**src/rtl/sdpram_arbiter.sv**
```systemverilog
// ---------------------------------------------------------------------------
// sdpram_arbiter
//
// Two-client round-robin arbiter and sequencer for a simple dual-port RAM.
// The RAM write port (A) is shared between two writers and the read port (B)
// is shared between two readers, each port with its own fair pointer. Read
// data goes back to the issuing reader with a one-cycle tagged valid pulse.
// A read whose address matches the write granted in the same cycle (with a
// nonzero strobe) is held off, so every granted read sees all earlier writes.
//
// Ports:
//   clk        clock, rising edge
//   rst        asynchronous reset, active low
//   wr_req     write request per client
//   wr_addr    packed client write addresses (client i at [i*ADDR_WIDTH +:])
//   wr_data    packed client write data
//   wr_strb    packed client byte enables
//   wr_gnt     one-hot write grant (combinational)
//   rd_req     read request per client
//   rd_addr    packed client read addresses
//   rd_gnt     one-hot read grant (combinational)
//   rd_valid   one-hot, one cycle, marks the owner of rd_data
//   rd_data    read data (straight from doutb)
//   wena/addra/dina   RAM write port, zero when idle
//   renb/addrb        RAM read port, zero address when idle
//   doutb      RAM read data
// ---------------------------------------------------------------------------
module sdpram_arbiter #(
  parameter int DATA_WIDTH   = 32,
  parameter int MEM_DEPTH    = 1024,
  parameter int ADDR_WIDTH   = $clog2(MEM_DEPTH),
  parameter int STRB_WIDTH   = DATA_WIDTH / 8,
  parameter int READ_LATENCY = 1
) (
  input  logic                    clk,
  input  logic                    rst,
  input  logic [1:0]              wr_req,
  input  logic [2*ADDR_WIDTH-1:0] wr_addr,
  input  logic [2*DATA_WIDTH-1:0] wr_data,
  input  logic [2*STRB_WIDTH-1:0] wr_strb,
  output logic [1:0]              wr_gnt,
  input  logic [1:0]              rd_req,
  input  logic [2*ADDR_WIDTH-1:0] rd_addr,
  output logic [1:0]              rd_gnt,
  output logic [1:0]              rd_valid,
  output logic [DATA_WIDTH-1:0]   rd_data,
  output logic [STRB_WIDTH-1:0]   wena,
  output logic [ADDR_WIDTH-1:0]   addra,
  output logic [DATA_WIDTH-1:0]   dina,
  output logic                    renb,
  output logic [ADDR_WIDTH-1:0]   addrb,
  input  logic [DATA_WIDTH-1:0]   doutb
);

  // Two-way round robin: on contention the pointer names the winner,
  // otherwise the lone requester (or nobody) wins.
  function automatic logic [1:0] rr_pick(input logic [1:0] req, input logic ptr);
    logic [1:0] gnt;
    gnt = req;
    if (req == 2'b11) gnt = ptr ? 2'b10 : 2'b01;
    return gnt;
  endfunction

  logic                    wptr;
  logic                    rptr;
  logic [1:0]              wgnt;
  logic [1:0]              rgnt;
  logic [1:0]              rcand;
  logic                    wr_live;
  logic [ADDR_WIDTH-1:0]   rd_addr0;
  logic [ADDR_WIDTH-1:0]   rd_addr1;
  logic [READ_LATENCY-1:0] vld_p;
  logic [READ_LATENCY-1:0] idx_p;

  assign rd_addr0 = rd_addr[0          +: ADDR_WIDTH];
  assign rd_addr1 = rd_addr[ADDR_WIDTH +: ADDR_WIDTH];

  // Write port selection
  assign wgnt   = rr_pick(wr_req, wptr);
  assign wr_gnt = wgnt;

  always_comb begin
    wena  = '0;
    addra = '0;
    dina  = '0;
    if (wgnt[1]) begin
      wena  = wr_strb[STRB_WIDTH +: STRB_WIDTH];
      addra = wr_addr[ADDR_WIDTH +: ADDR_WIDTH];
      dina  = wr_data[DATA_WIDTH +: DATA_WIDTH];
    end else if (wgnt[0]) begin
      wena  = wr_strb[0 +: STRB_WIDTH];
      addra = wr_addr[0 +: ADDR_WIDTH];
      dina  = wr_data[0 +: DATA_WIDTH];
    end
  end

  // A zero-strobe write occupies the slot but changes nothing, so it must
  // not hold back a read of the same word.
  assign wr_live = |wena;

  assign rcand[0] = rd_req[0] & ~(wr_live & (rd_addr0 == addra));
  assign rcand[1] = rd_req[1] & ~(wr_live & (rd_addr1 == addra));

  // Read port selection among non-colliding readers
  assign rgnt   = rr_pick(rcand, rptr);
  assign rd_gnt = rgnt;
  assign renb   = |rgnt;
  assign addrb  = rgnt[1] ? rd_addr1 : (rgnt[0] ? rd_addr0 : '0);

  // Fairness pointers: after a grant the other client gets priority.
  // A blocked reader never receives a grant, so rptr stays put for it.
  always_ff @(posedge clk or negedge rst) begin
    if (!rst) begin
      wptr <= 1'b0;
      rptr <= 1'b0;
    end else begin
      if (|wgnt) wptr <= wgnt[0];
      if (|rgnt) rptr <= rgnt[0];
    end
  end

  // Tag pipeline stage 0 .. READ_LATENCY-1: valid bits (reset clears
  // in-flight reads so none report after reset release)
  always_ff @(posedge clk or negedge rst) begin
    if (!rst) begin
      vld_p <= '0;
    end else begin
      vld_p[0] <= renb;
      for (int s = 1; s < READ_LATENCY; s++) vld_p[s] <= vld_p[s-1];
    end
  end

  // Tag pipeline stage 0 .. READ_LATENCY-1: client index, qualified by vld_p
  always_ff @(posedge clk) begin
    idx_p[0] <= rgnt[1];
    for (int s = 1; s < READ_LATENCY; s++) idx_p[s] <= idx_p[s-1];
  end

  assign rd_valid[0] = vld_p[READ_LATENCY-1] & ~idx_p[READ_LATENCY-1];
  assign rd_valid[1] = vld_p[READ_LATENCY-1] &  idx_p[READ_LATENCY-1];
  assign rd_data     = doutb;

endmodule

```
**config.mk**
```make
export PLATFORM = asap7
export DESIGN_NAME = sdpram_arbiter
export DESIGN_NICKNAME = d
export VERILOG_FILES = /design/src/rtl/sdpram_arbiter.sv
export SDC_FILE = /design/constraint.sdc
export NUM_CORES = 1
export LEC_CHECK = 0
export BUFFER_PORTS_ARGS = -buffer_cell BUFx2_ASAP7_75t_R
export CELL_PAD_IN_SITES_DETAIL_PLACEMENT = 1
export CELL_PAD_IN_SITES_GLOBAL_PLACEMENT = 2
export CORE_MARGIN = 2.5
export CORE_UTILIZATION = 14
export CORNER = BC
export CTS_CLUSTER_SIZE = 8
export DETAILED_ROUTE_END_ITERATION = 16
export PLACE_DENSITY_LB_ADDON = 0.1
export SLEW_MARGIN = 40
export SYNTH_ARGS = -nofsm -noshare
export SYNTH_HDL_FRONTEND = slang
export SYNTH_SLANG_ARGS = --single-unit
```
**constraint.sdc**
```tcl
# times in ps, capacitances in fF
create_clock -name clk -period 330 [get_ports clk]
set_clock_uncertainty 20 [all_clocks]
set_input_delay 16.5 -clock clk [delete_from_list [all_inputs] [get_ports clk]]
set_output_delay 16.5 -clock clk [all_outputs]
set_load 2 [all_outputs]
```
==> results.sh, run 1 <==
export IMPL_status="finished, final reports clean"
export IMPL_dr_pass1_iters=4
export IMPL_wl_um=1340
export IMPL_switching_share_pct=38.3
export IMPL_diodes=0
export IMPL_layout_nets=477
export IMPL_viasPerCell=6.39
export IMPL_report_final_setup_viol=0
export IMPL_critical_path_class="reg -> out"
export IMPL_grt_ovfl_total=0
export IMPL_start_util_pct=14.4
export IMPL_htree_num_levels=1
export IMPL_core_area_um2=137
export IMPL_cp_slowest_stage_delay_ps=49
export IMPL_die_area_um2=284
export IMPL_synth_sequential_area_ratio_pct=7.27
export IMPL_cp_arrival_ps=291
export IMPL_cp_common_cell="BUFx3"
export IMPL_finalWeightedCongestion=0.551
export IMPL_clk_latency_ps=34
export IMPL_groute_usage_overall_pct=5.40
export IMPL_power_frac_clock_pct=14.0
export IMPL_synth_top_area_share_pct=24.3
export IMPL_p_seq_share_pct=8.6
export IMPL_hp_class="in -> async"
export IMPL_ir_worst_vdd_mv=1.11
export IMPL_finalHoldViolations=0
export IMPL_fp_row_count=43
export IMPL_switchingPower_uw=93.1
export IMPL_rsz0062_at_grt="yes"
export IMPL_fmax_mhz=3050
export IMPL_vias=2634
export IMPL_final_area_um2=33.4
export IMPL_cp_slowest_cell="DFFASRHQNx1"
export IMPL_drv_slew=0
export IMPL_cts_buffers=3
export IMPL_design_portCount=245
export IMPL_leakage_nw=18.6
export IMPL_post_dp_cell_area_um2=31.0
export IMPL_synth_area_leaders="AO32x1 24%, BUFx2 17%, XNOR2x2 8.2%, XOR2x2 8.2%, AO22x2 6.7%"
export IMPL_die_x_um=16.8
export IMPL_whs_ps=1.21
export IMPL_clock_sinks=4
export IMPL_drv_cap=0
export IMPL_start_kind="register"
export IMPL_cts_tree="done"
export IMPL_clockBufferDepth=2
export IMPL_synth_area_um2=19.7
export IMPL_wl_per_cell_um=3.26
export IMPL_synth_seq_cells=4
export IMPL_fp_dieH_um=16.8
export IMPL_tns_ps=0
export IMPL_antenna_left=0
export IMPL_avgSynthCellArea_um2=0.114
export IMPL_drive_gt1_share_pct=76.7
export IMPL_area_growth_pct=70.0
export IMPL_synth_top_area_cell="AO32x1"
export IMPL_cts_root_buf="BUFx4"
export IMPL_grt_pass1_vias=2617
export IMPL_critPathCaptureType="output port"
export IMPL_synth_distinct_cells=31
export IMPL_worstMarginPinSlew_ps=79.3
export IMPL_grt_max_degree=43
export IMPL_relSlewSlack_pct=75.2
export IMPL_post_route_period_util_pct=99.2
export IMPL_cp_max_fo=11
export IMPL_ys_warnings_count=1
export IMPL_p_comb_share_pct=77.4
export IMPL_drtIter0Drc=36
export IMPL_path_clk_slew_ps=9
export IMPL_min_period_ps=327
export IMPL_crit_required_ps=294
export IMPL_dpl_hpwl_um=1170
export IMPL_synth_cells=172
export IMPL_power_internal_uw=150
export IMPL_numPortBuffers=180
export IMPL_grt_pass1_wl_um=1820
export IMPL_power_per_cell_area_nw_per_um2=7260
export IMPL_drc_errors=0
export IMPL_crit_chain="AOI21x1 > BUFx3 > AO32x1 > XNOR2x2 > AND4x1 > AND3x4 > AOI211x1 > BUFx6f > AO22x2 > BUFx3"
[registers in the layout (all words and copies together) (netlist names)]
signal / count
vld_p: 1
wptr: 1
idx_p: 1
rptr: 1
[per-stage QoR]
stage / setup slack (ps) / util [%] / total power [mW] / std cells
finish: 2.52 / 24.5 / 0.243 / 412
global route: -7.56 / 24.5 / 0.254 / 412
CTS: 0.877 / 24.1 / 0.242 / 409
detailed placement: 5.31 / 22.7 / 0.199 / 387
global placement: 8.12 / 22.7 / 0.200 / 387
floorplan: 39.5 / - / 0.144 / 174
[timing repair]
item                                    in CTS  in global routing
hold buffers                                10                  0
pin swaps                                    7                  5
gates cloned                                 2                  0
resized for setup                            0                 12
endpoints found under the setup margin      11                 11
hold endpoints to repair                     6                  0
setup buffers                                6                  3
[placed cells by master, fill, tap and decap left out]
cell type and count:
AND2x2 2, AND3x1 2, AND3x4 1, AND4x1 3
AND4x2 1, AO21x1 1, AO22x2 10, AO32x1 41
AOI211x1 1, AOI21x1 1, AOI22x1 5, BUFx2 183
BUFx3 19, BUFx4 3, BUFx6f 4, DFFASRHQNx1 3
DFFHQNx1 1, INVx1 9, INVx2 1, NAND2x1 2
NAND2x2 1, NAND3x2 1, NOR2x1 1, OA211x2 2
OA21x2 2, OAI21x1 2, OR4x1 1, TIEHIx1 3
XNOR2x2 10, XOR2x2 10
[power by group through the flow]
stage,combinational (mW),clock (mW),sequential (mW)
finish,0.188,0.0340,0.0209
global route,0.198,0.0351,0.0211
CTS,0.186,0.0342,0.0209
detailed placement,0.178,0,0.0212
global placement,0.179,0,0.0212
floorplan,0.123,0,0.0210
[path summary, 6_finish.rpt]
path / from / end / slack [ps] / depth (start not counted)
setup / recovery: wptr$_DFFE_PN0P_ / addrb[8] / 3 / 10
min in group clk: wr_req[1] / wptr$_DFFE_PN0P_ / 5 / 4
hold / removal: rst / wptr$_DFFE_PN0P_ / 1 / 5
hold reg to reg: rptr$_DFFE_PN0P_ / rptr$_DFFE_PN0P_ / 33 / 2
max in group asynchronous: rst / vld_p$_DFF_PN0_ / 276 / 5
setup reg to reg: wptr$_DFFE_PN0P_ / idx_p$_DFF_P_ / 66 / 8
[cell families (layout without fill, tap and decap cells)]
family	after synthesis	count (layout)	synth area share, %
other	1	3	0.223
XOR/XNOR	20	20	16.3
flip-flops	4	4	7.27
AO/OA/AOI/OAI	64	65	40.1
AND/OR/NAND/NOR	15	15	9.05
buffers and inverters	68	219	27.0
[synthesized netlist by cell type]
cell	number
AND2x2	2
AND3x1	2
AND3x4	1
AND4x1	3
AND4x2	1
AO21x1	1
AO22x1	1
AO22x2	9
AO32x1	41
AOI211x1	1
AOI21x1	1
AOI22x1	5
BUFx12f	1
BUFx2	47
BUFx3	5
BUFx6f	5
DFFASRHQNx1	3
DFFHQNx1	1
INVx1	9
INVx2	1
NAND2x1	2
NAND2x2	1
NAND3x2	1
NOR2x1	1
OA211x2	1
OA21x2	2
OAI21x1	2
OR4x1	1
TIEHIx1	1
XNOR2x2	10
XOR2x2	10
[routing by layer]
metal  wire length [um]  vias up  track usage, %  share of wire, %
M1                    -      931               -                 -
M2                  383     1273            8.21                28
M3                  498      247            9.11                37
M4                  194      159            4.08                14
M5                  261       22            5.67                19
M6                    6        2           0.259              0.45
M7                    0        -               0                 0
[layout make-up]
class	instances	area (um^2)
Tie cell	3	0.131
Fill cell	812	103
Multi-Input combinational cell	100	13.0
Sequential cell	4	1.43
Timing Repair Buffer	205	15.5
Inverter	10	0.452
Tap cell	86	2.51
Clock buffer	4	0.379
[worst max-delay path, delay by kind of cell, from the launching register on]
family	cells	cell delay [ps]
AOI/OAI and AO/OA	4	78
xor gates and xnor gates	1	24
buffers and inverters	3	51
and+or+nand+nor	2	50
DFF	1	49
Power figures use the tool's default switching activity.
==> inputs of run 2 (changes only) <==
==> constraint.sdc (replaced) <==
# times in ps, capacitances in fF
create_clock -name clk -period 330 [get_ports clk]
set_clock_uncertainty 20 [all_clocks]
set_input_delay 49.5 -clock clk [delete_from_list [all_inputs] [get_ports clk]]
set_output_delay 49.5 -clock clk [all_outputs]
set_load 2 [all_outputs]
==> run 2 against run 1 <==
Compared with the run above:
- register-to-register slack is essentially flat
- setup slack lost 32 ps
- the run now ends with negative setup slack unresolved
- sequential power barely moved
- die area unchanged
- non-clock buffer count is 10 lower
- utilization shrank 0.36 points
- maximum frequency decreased by 8.8%
- critical endpoint is now addrb[2]
- sequential share of layout area grew 0.064 points
==> results.sh, run 2 (synthesized netlist as in run 1, its figures left out) <==
export IMPL_layout_nets=467
export IMPL_grt_pass1_vias=2617
export IMPL_design_portCount=245
export IMPL_cts_root_buf="BUFx4"
export IMPL_grt_max_degree=23
export IMPL_multi_input_area_um2=13.0
export IMPL_drv_cap=0
export IMPL_groute_usage_overall_pct=5.30
export IMPL_finalHoldViolations=0
export IMPL_core_area_um2=137
export IMPL_vias=2565
export IMPL_drc_errors=0
export IMPL_relSlewSlack_pct=88.0
export IMPL_post_route_period_util_pct=109
export IMPL_switchingPower_uw=92.3
export IMPL_hp_class="in -> async"
export IMPL_fp_row_count=43
export IMPL_layout_common_cells="169 x BUFx2, 41 x AO32x1, 20 x BUFx3, 10 x XOR2x2, 10 x XNOR2x2"
export IMPL_drtIter0Drc=48
export IMPL_area_growth_pct=67.5
export IMPL_grt_ovfl_total=0
export IMPL_dr_pass1_iters=3
export IMPL_final_common_cell="BUFx2"
export IMPL_critical_path_class="reg -> out"
export IMPL_setup_ws_ps=-29.0
export IMPL_drv_slew=0
export IMPL_cts_buffers=3
export IMPL_min_period_ps=359
export IMPL_ir_worst_vdd_mv=0.814
export IMPL_p_seq_share_pct=8.7
export IMPL_clockBufferDepth=2
export IMPL_status="finished with violations"
export IMPL_wl_per_cell_um=3.29
export IMPL_dpl_hpwl_um=1180
export IMPL_r2r_end="idx_p$_DFF_P_"
export IMPL_worstMarginPinSlew_ps=38.3
export IMPL_report_final_setup_viol=12
export IMPL_fillers=796
export IMPL_htree_num_levels=1
export IMPL_whs_ps=0.0720
export IMPL_drive_gt1_share_pct=75.9
export IMPL_r2r_start="wptr$_DFFE_PN0P_"
export IMPL_antenna_left=0
export IMPL_power_per_cell_area_nw_per_um2=7300
export IMPL_diodes=0
export IMPL_p_comb_share_pct=77.1
export IMPL_clk_latency_ps=34
export IMPL_critPathCaptureType="output port"
export IMPL_fmax_mhz=2790
export IMPL_power_internal_uw=148
export IMPL_seq_area_um2=1.43
export IMPL_violations="negative setup slack"
export IMPL_dp_cells=394
export IMPL_leakage_nw=18.5
export IMPL_grt_pass1_wl_um=1780
export IMPL_die_area_um2=284
export IMPL_r2r_cells=8
export IMPL_start_kind="register"
export IMPL_die_x_um=16.8
export IMPL_viasPerCell=6.38
export IMPL_cts_tree="done"
export IMPL_rsz0062_at_grt="yes"
export IMPL_path_clk_slew_ps=9
export IMPL_wl_um=1320
export IMPL_switching_share_pct=38.4
export IMPL_start_util_pct=14.4
export IMPL_power_uw=240
export IMPL_tns_ps=-313
export IMPL_cp_max_fo=9
export IMPL_stdcell_count=402
export IMPL_fp_dieH_um=16.8
export IMPL_finalWeightedCongestion=0.561
export IMPL_crit_required_ps=261
export IMPL_numPortBuffers=180
export IMPL_reg2reg_setup_slack_ps=67
export IMPL_clock_sinks=4
export IMPL_cp_arrival_ps=290
export IMPL_power_frac_clock_pct=14.2
run 2: cell count changes in the layout (fill, tap and decap cells not counted), sizes merged:
| cell | delta |
|---|---|
| BUF | -10 |
run 2: routing by layer:
metal	wire [um]	share of wire, %	global-route usage (%)	vias to the layer above
M7	0	0	0	-
M6	5	0.38	0.259	0
M5	278	21	6.20	18
M4	214	16	4.51	180
M3	470	36	8.44	252
M2	354	27	7.64	1205
M1	-	-	-	910
run 2: cell type report:
class	instances	area share [%]
clock buffer	4	1.15
sequential	4	4.34
tie	3	0.399
timing repair buffer	195	45.6
tap	86	7.62
inverter	10	1.37
multi-input combinational	100	39.5
run 2: worst max path at each step:
stage,startpoint,endpoint,slack [ps],cells past startpoint
floorplan,wptr$_DFFE_PN0P_,addrb[0],7,11
global placement,wr_req[1],addrb[2],-25,11
detailed placement,wr_req[1],addrb[2],-28,11
CTS,wptr$_DFFE_PN0P_,addrb[2],-33,9
global route,wptr$_DFFE_PN0P_,addrb[9],-39,9
finish,wptr$_DFFE_PN0P_,addrb[2],-29,9
run 2: repair_timing:
action                                  CTS  global route
hold buffers                              1             0
resized for setup                        16             6
endpoints found under the setup margin   13            13
gates cloned                              1             0
setup buffers                             1             1
hold endpoints to repair                  3             0
pin swaps                                 3             7
run 2: stage by stage:
stage / utilization, % / setup slack, ps / cell area [um^2]
detailed placement: 23.2 / -27.7 / 31.7
floorplan: - / 6.51 / 19.7
global route: 24.1 / -38.5 / 32.9
CTS: 23.9 / -32.9 / 32.7
finish: 24.1 / -29.0 / 32.9
global placement: 23.2 / -25.1 / 31.7
run 2: power groups by stage:
stage          clock (mW)  sequential [mW]  combinational, mW
2_1_floorplan           0           0.0210              0.123
3_3_place_gp            0           0.0213              0.182
3_5_place_dp            0           0.0212              0.181
4_1_cts            0.0345           0.0210              0.187
5_1_grt            0.0359           0.0211              0.195
6_report           0.0341           0.0209              0.185
run 2: worst max-delay path, cell delays in order, from the launching register on:
cell and delay (ps):
DFFASRHQNx1 49, AOI21x1 21, BUFx6f 19, AO32x1 26, XNOR2x2 24, AND4x2 30, NAND3x2 11, OA211x2 36
AO22x2 21, BUFx3 14
==> inputs of run 3 (changes only) <==
Settings changed: CORE_MARGIN 2.5 to 3.
==> run 3 against run 2 <==
Compared with the run above:
- the flow still finishes with violations (negative setup slack)
- non-clock buffer count rose by 8
- design area up 2.6%
- flip-flop and latch count did not move
- first-iteration DRC count fell by 25%
- utilization grew 1.2 points
- maximum frequency decreased by 1.2%
- worst hold slack improved by 11 ps
- cell count rose by 1.7%
- critical path depth is 2 higher
- sequential power barely moved
- largest cell class unchanged
==> results.sh, run 3 (synthesized netlist as in run 1, its figures left out) <==
export IMPL_post_route_util_pct=25.3
export IMPL_cp_slowest_stage_delay_ps=49
export IMPL_leakage_nw=19.5
export IMPL_wl_per_cell_um=3.76
export IMPL_r2r_end="rptr$_DFFE_PN0P_"
export IMPL_cts_buffers=3
export IMPL_cp_slowest_cell="DFFASRHQNx1"
export IMPL_setup_ws_ps=-33.6
export IMPL_die_x_um=17.8
export IMPL_final_common_cell="BUFx2"
export IMPL_clk_latency_ps=34
export IMPL_cts_root_buf="BUFx4"
export IMPL_switchingPower_uw=95.2
export IMPL_grt_ovfl_total=0
export IMPL_critical_path_class="reg -> out"
export IMPL_post_route_period_util_pct=110
export IMPL_p_seq_share_pct=8.5
export IMPL_ir_worst_vdd_mv=0.765
export IMPL_groute_usage_overall_pct=5.45
export IMPL_viasPerCell=6.51
export IMPL_preCtsSetupSlack_ps=-23.6
export IMPL_start_util_pct=14.7
export IMPL_reg2reg_setup_slack_ps=56
export IMPL_whs_ps=11.5
export IMPL_drtIter0Drc=36
export IMPL_switching_share_pct=38.7
export IMPL_drc_errors=0
export IMPL_grt_pass1_wl_um=2020
export IMPL_fp_row_count=42
export IMPL_violations="negative setup slack"
export IMPL_drive_gt1_share_pct=76.3
export IMPL_crit_chain="AOI21x1 > BUFx6f > AO32x1 > XNOR2x2 > AND4x1 > NAND3x2 > BUFx3 > AOI211x1 > BUFx6f > AO22x2 > BUFx6f"
export IMPL_finalWeightedCongestion=0.539
export IMPL_crit_required_ps=261
export IMPL_status="finished with violations"
export IMPL_critPathCaptureType="output port"
export IMPL_p_comb_share_pct=77.6
export IMPL_wl_um=1540
export IMPL_diodes=0
export IMPL_antenna_left=0
export IMPL_rsz0062_at_grt="yes"
export IMPL_grt_max_degree=20
export IMPL_fp_dieH_um=17.8
export IMPL_path_clk_slew_ps=8
export IMPL_power_frac_clock_pct=13.9
export IMPL_die_area_um2=319
export IMPL_relSlewSlack_pct=88.7
export IMPL_start_kind="register"
export IMPL_cp_arrival_ps=294
export IMPL_numPortBuffers=180
export IMPL_r2r_cells=11
export IMPL_cp_common_cell="BUFx6f"
export IMPL_stdcell_count=409
export IMPL_dpl_hpwl_um=1380
export IMPL_htree_num_levels=1
export IMPL_hp_class="in -> async"
export IMPL_drv_slew=0
export IMPL_power_per_cell_area_nw_per_um2=7290
export IMPL_layout_nets=476
export IMPL_vias=2663
export IMPL_tns_ps=-389
export IMPL_finalHoldViolations=0
export IMPL_cts_tree="done"
export IMPL_fmax_mhz=2750
export IMPL_cp_max_fo=11
export IMPL_layout_common_cells="172 x BUFx2, 41 x AO32x1, 23 x BUFx3, 10 x XOR2x2, 10 x XNOR2x2"
export IMPL_dp_cells=395
export IMPL_design_portCount=245
export IMPL_path_delay_family="compound AO/OA/AOI/OAI gates"
export IMPL_report_final_setup_viol=13
export IMPL_clock_sinks=4
export IMPL_clockBufferDepth=2
export IMPL_grt_pass1_vias=2603
export IMPL_drv_cap=0
export IMPL_area_growth_pct=71.8
export IMPL_crit_buf_inv=4
export IMPL_worstMarginPinSlew_ps=36.3
export IMPL_dr_pass1_iters=4
export IMPL_power_internal_uw=151
export IMPL_min_period_ps=364
export IMPL_core_area_um2=133
export IMPL_r2r_start="wptr$_DFFE_PN0P_"
==> run 3: routing by layer <==
layer  routed length [um]  share of wire [%]  GRT usage, %
M7                      0                  0             0
M6                      1              0.065        0.0936
M5                    346                 23          7.11
M4                    296                 19          5.47
M3                    494                 32          7.72
M2                    397                 26          7.72
==> run 3: worst max-delay path by stage <==
stage | cells past startpoint | to | slack, ps | startpoint
after floorplan | 11 | addrb[0] | 7 | wptr$_DFFE_PN0P_
after global placement | 11 | addrb[3] | -24 | wr_req[1]
after detailed placement | 13 | addrb[3] | -24 | wr_req[1]
after CTS | 11 | addrb[9] | -34 | wptr$_DFFE_PN0P_
after global routing | 11 | addrb[0] | -45 | wptr$_DFFE_PN0P_
final | 11 | addrb[0] | -34 | wptr$_DFFE_PN0P_
==> run 3: cell type report <==
type / instances / area [um^2]
well taps: 84 / 2.45
tie cells: 3 / 0.131
inverters: 10 / 0.452
clock buffers: 4 / 0.379
repair buffers: 203 / 15.8
flip-flops and latches: 4 / 1.43
fillers: 801 / 99.7
multi-input cells: 101 / 13.1
==> run 3: tightest hold or removal path, stage by stage <==
cell	delay, ps
BUFx2	10
BUFx2	12
BUFx2	14
==> run 3: power by group through the flow <==
stage	clock network, mW	logic (mW)	registers (mW)
global placement	0	0.185	0.0212
global route	0.0358	0.202	0.0211
CTS	0.0345	0.191	0.0209
detailed placement	0	0.183	0.0212
floorplan	0	0.123	0.0210
finish	0.0341	0.191	0.0209
==> run 3: metrics by stage <==
step | instance area (um^2) | power, mW
global placement | 31.9 | 0.206
detailed placement | 31.9 | 0.204
finish | 33.8 | 0.246
CTS | 33.2 | 0.247
global route | 33.8 | 0.258
floorplan | 19.7 | 0.144
==> run 3: repair_timing <==
action,CTS,global route
endpoints found under the hold margin,3,0
pin swaps,3,4
setup buffers,3,2
resized for setup,16,5
hold buffers,3,0
endpoints found under the setup margin,13,13
cloned,1,1
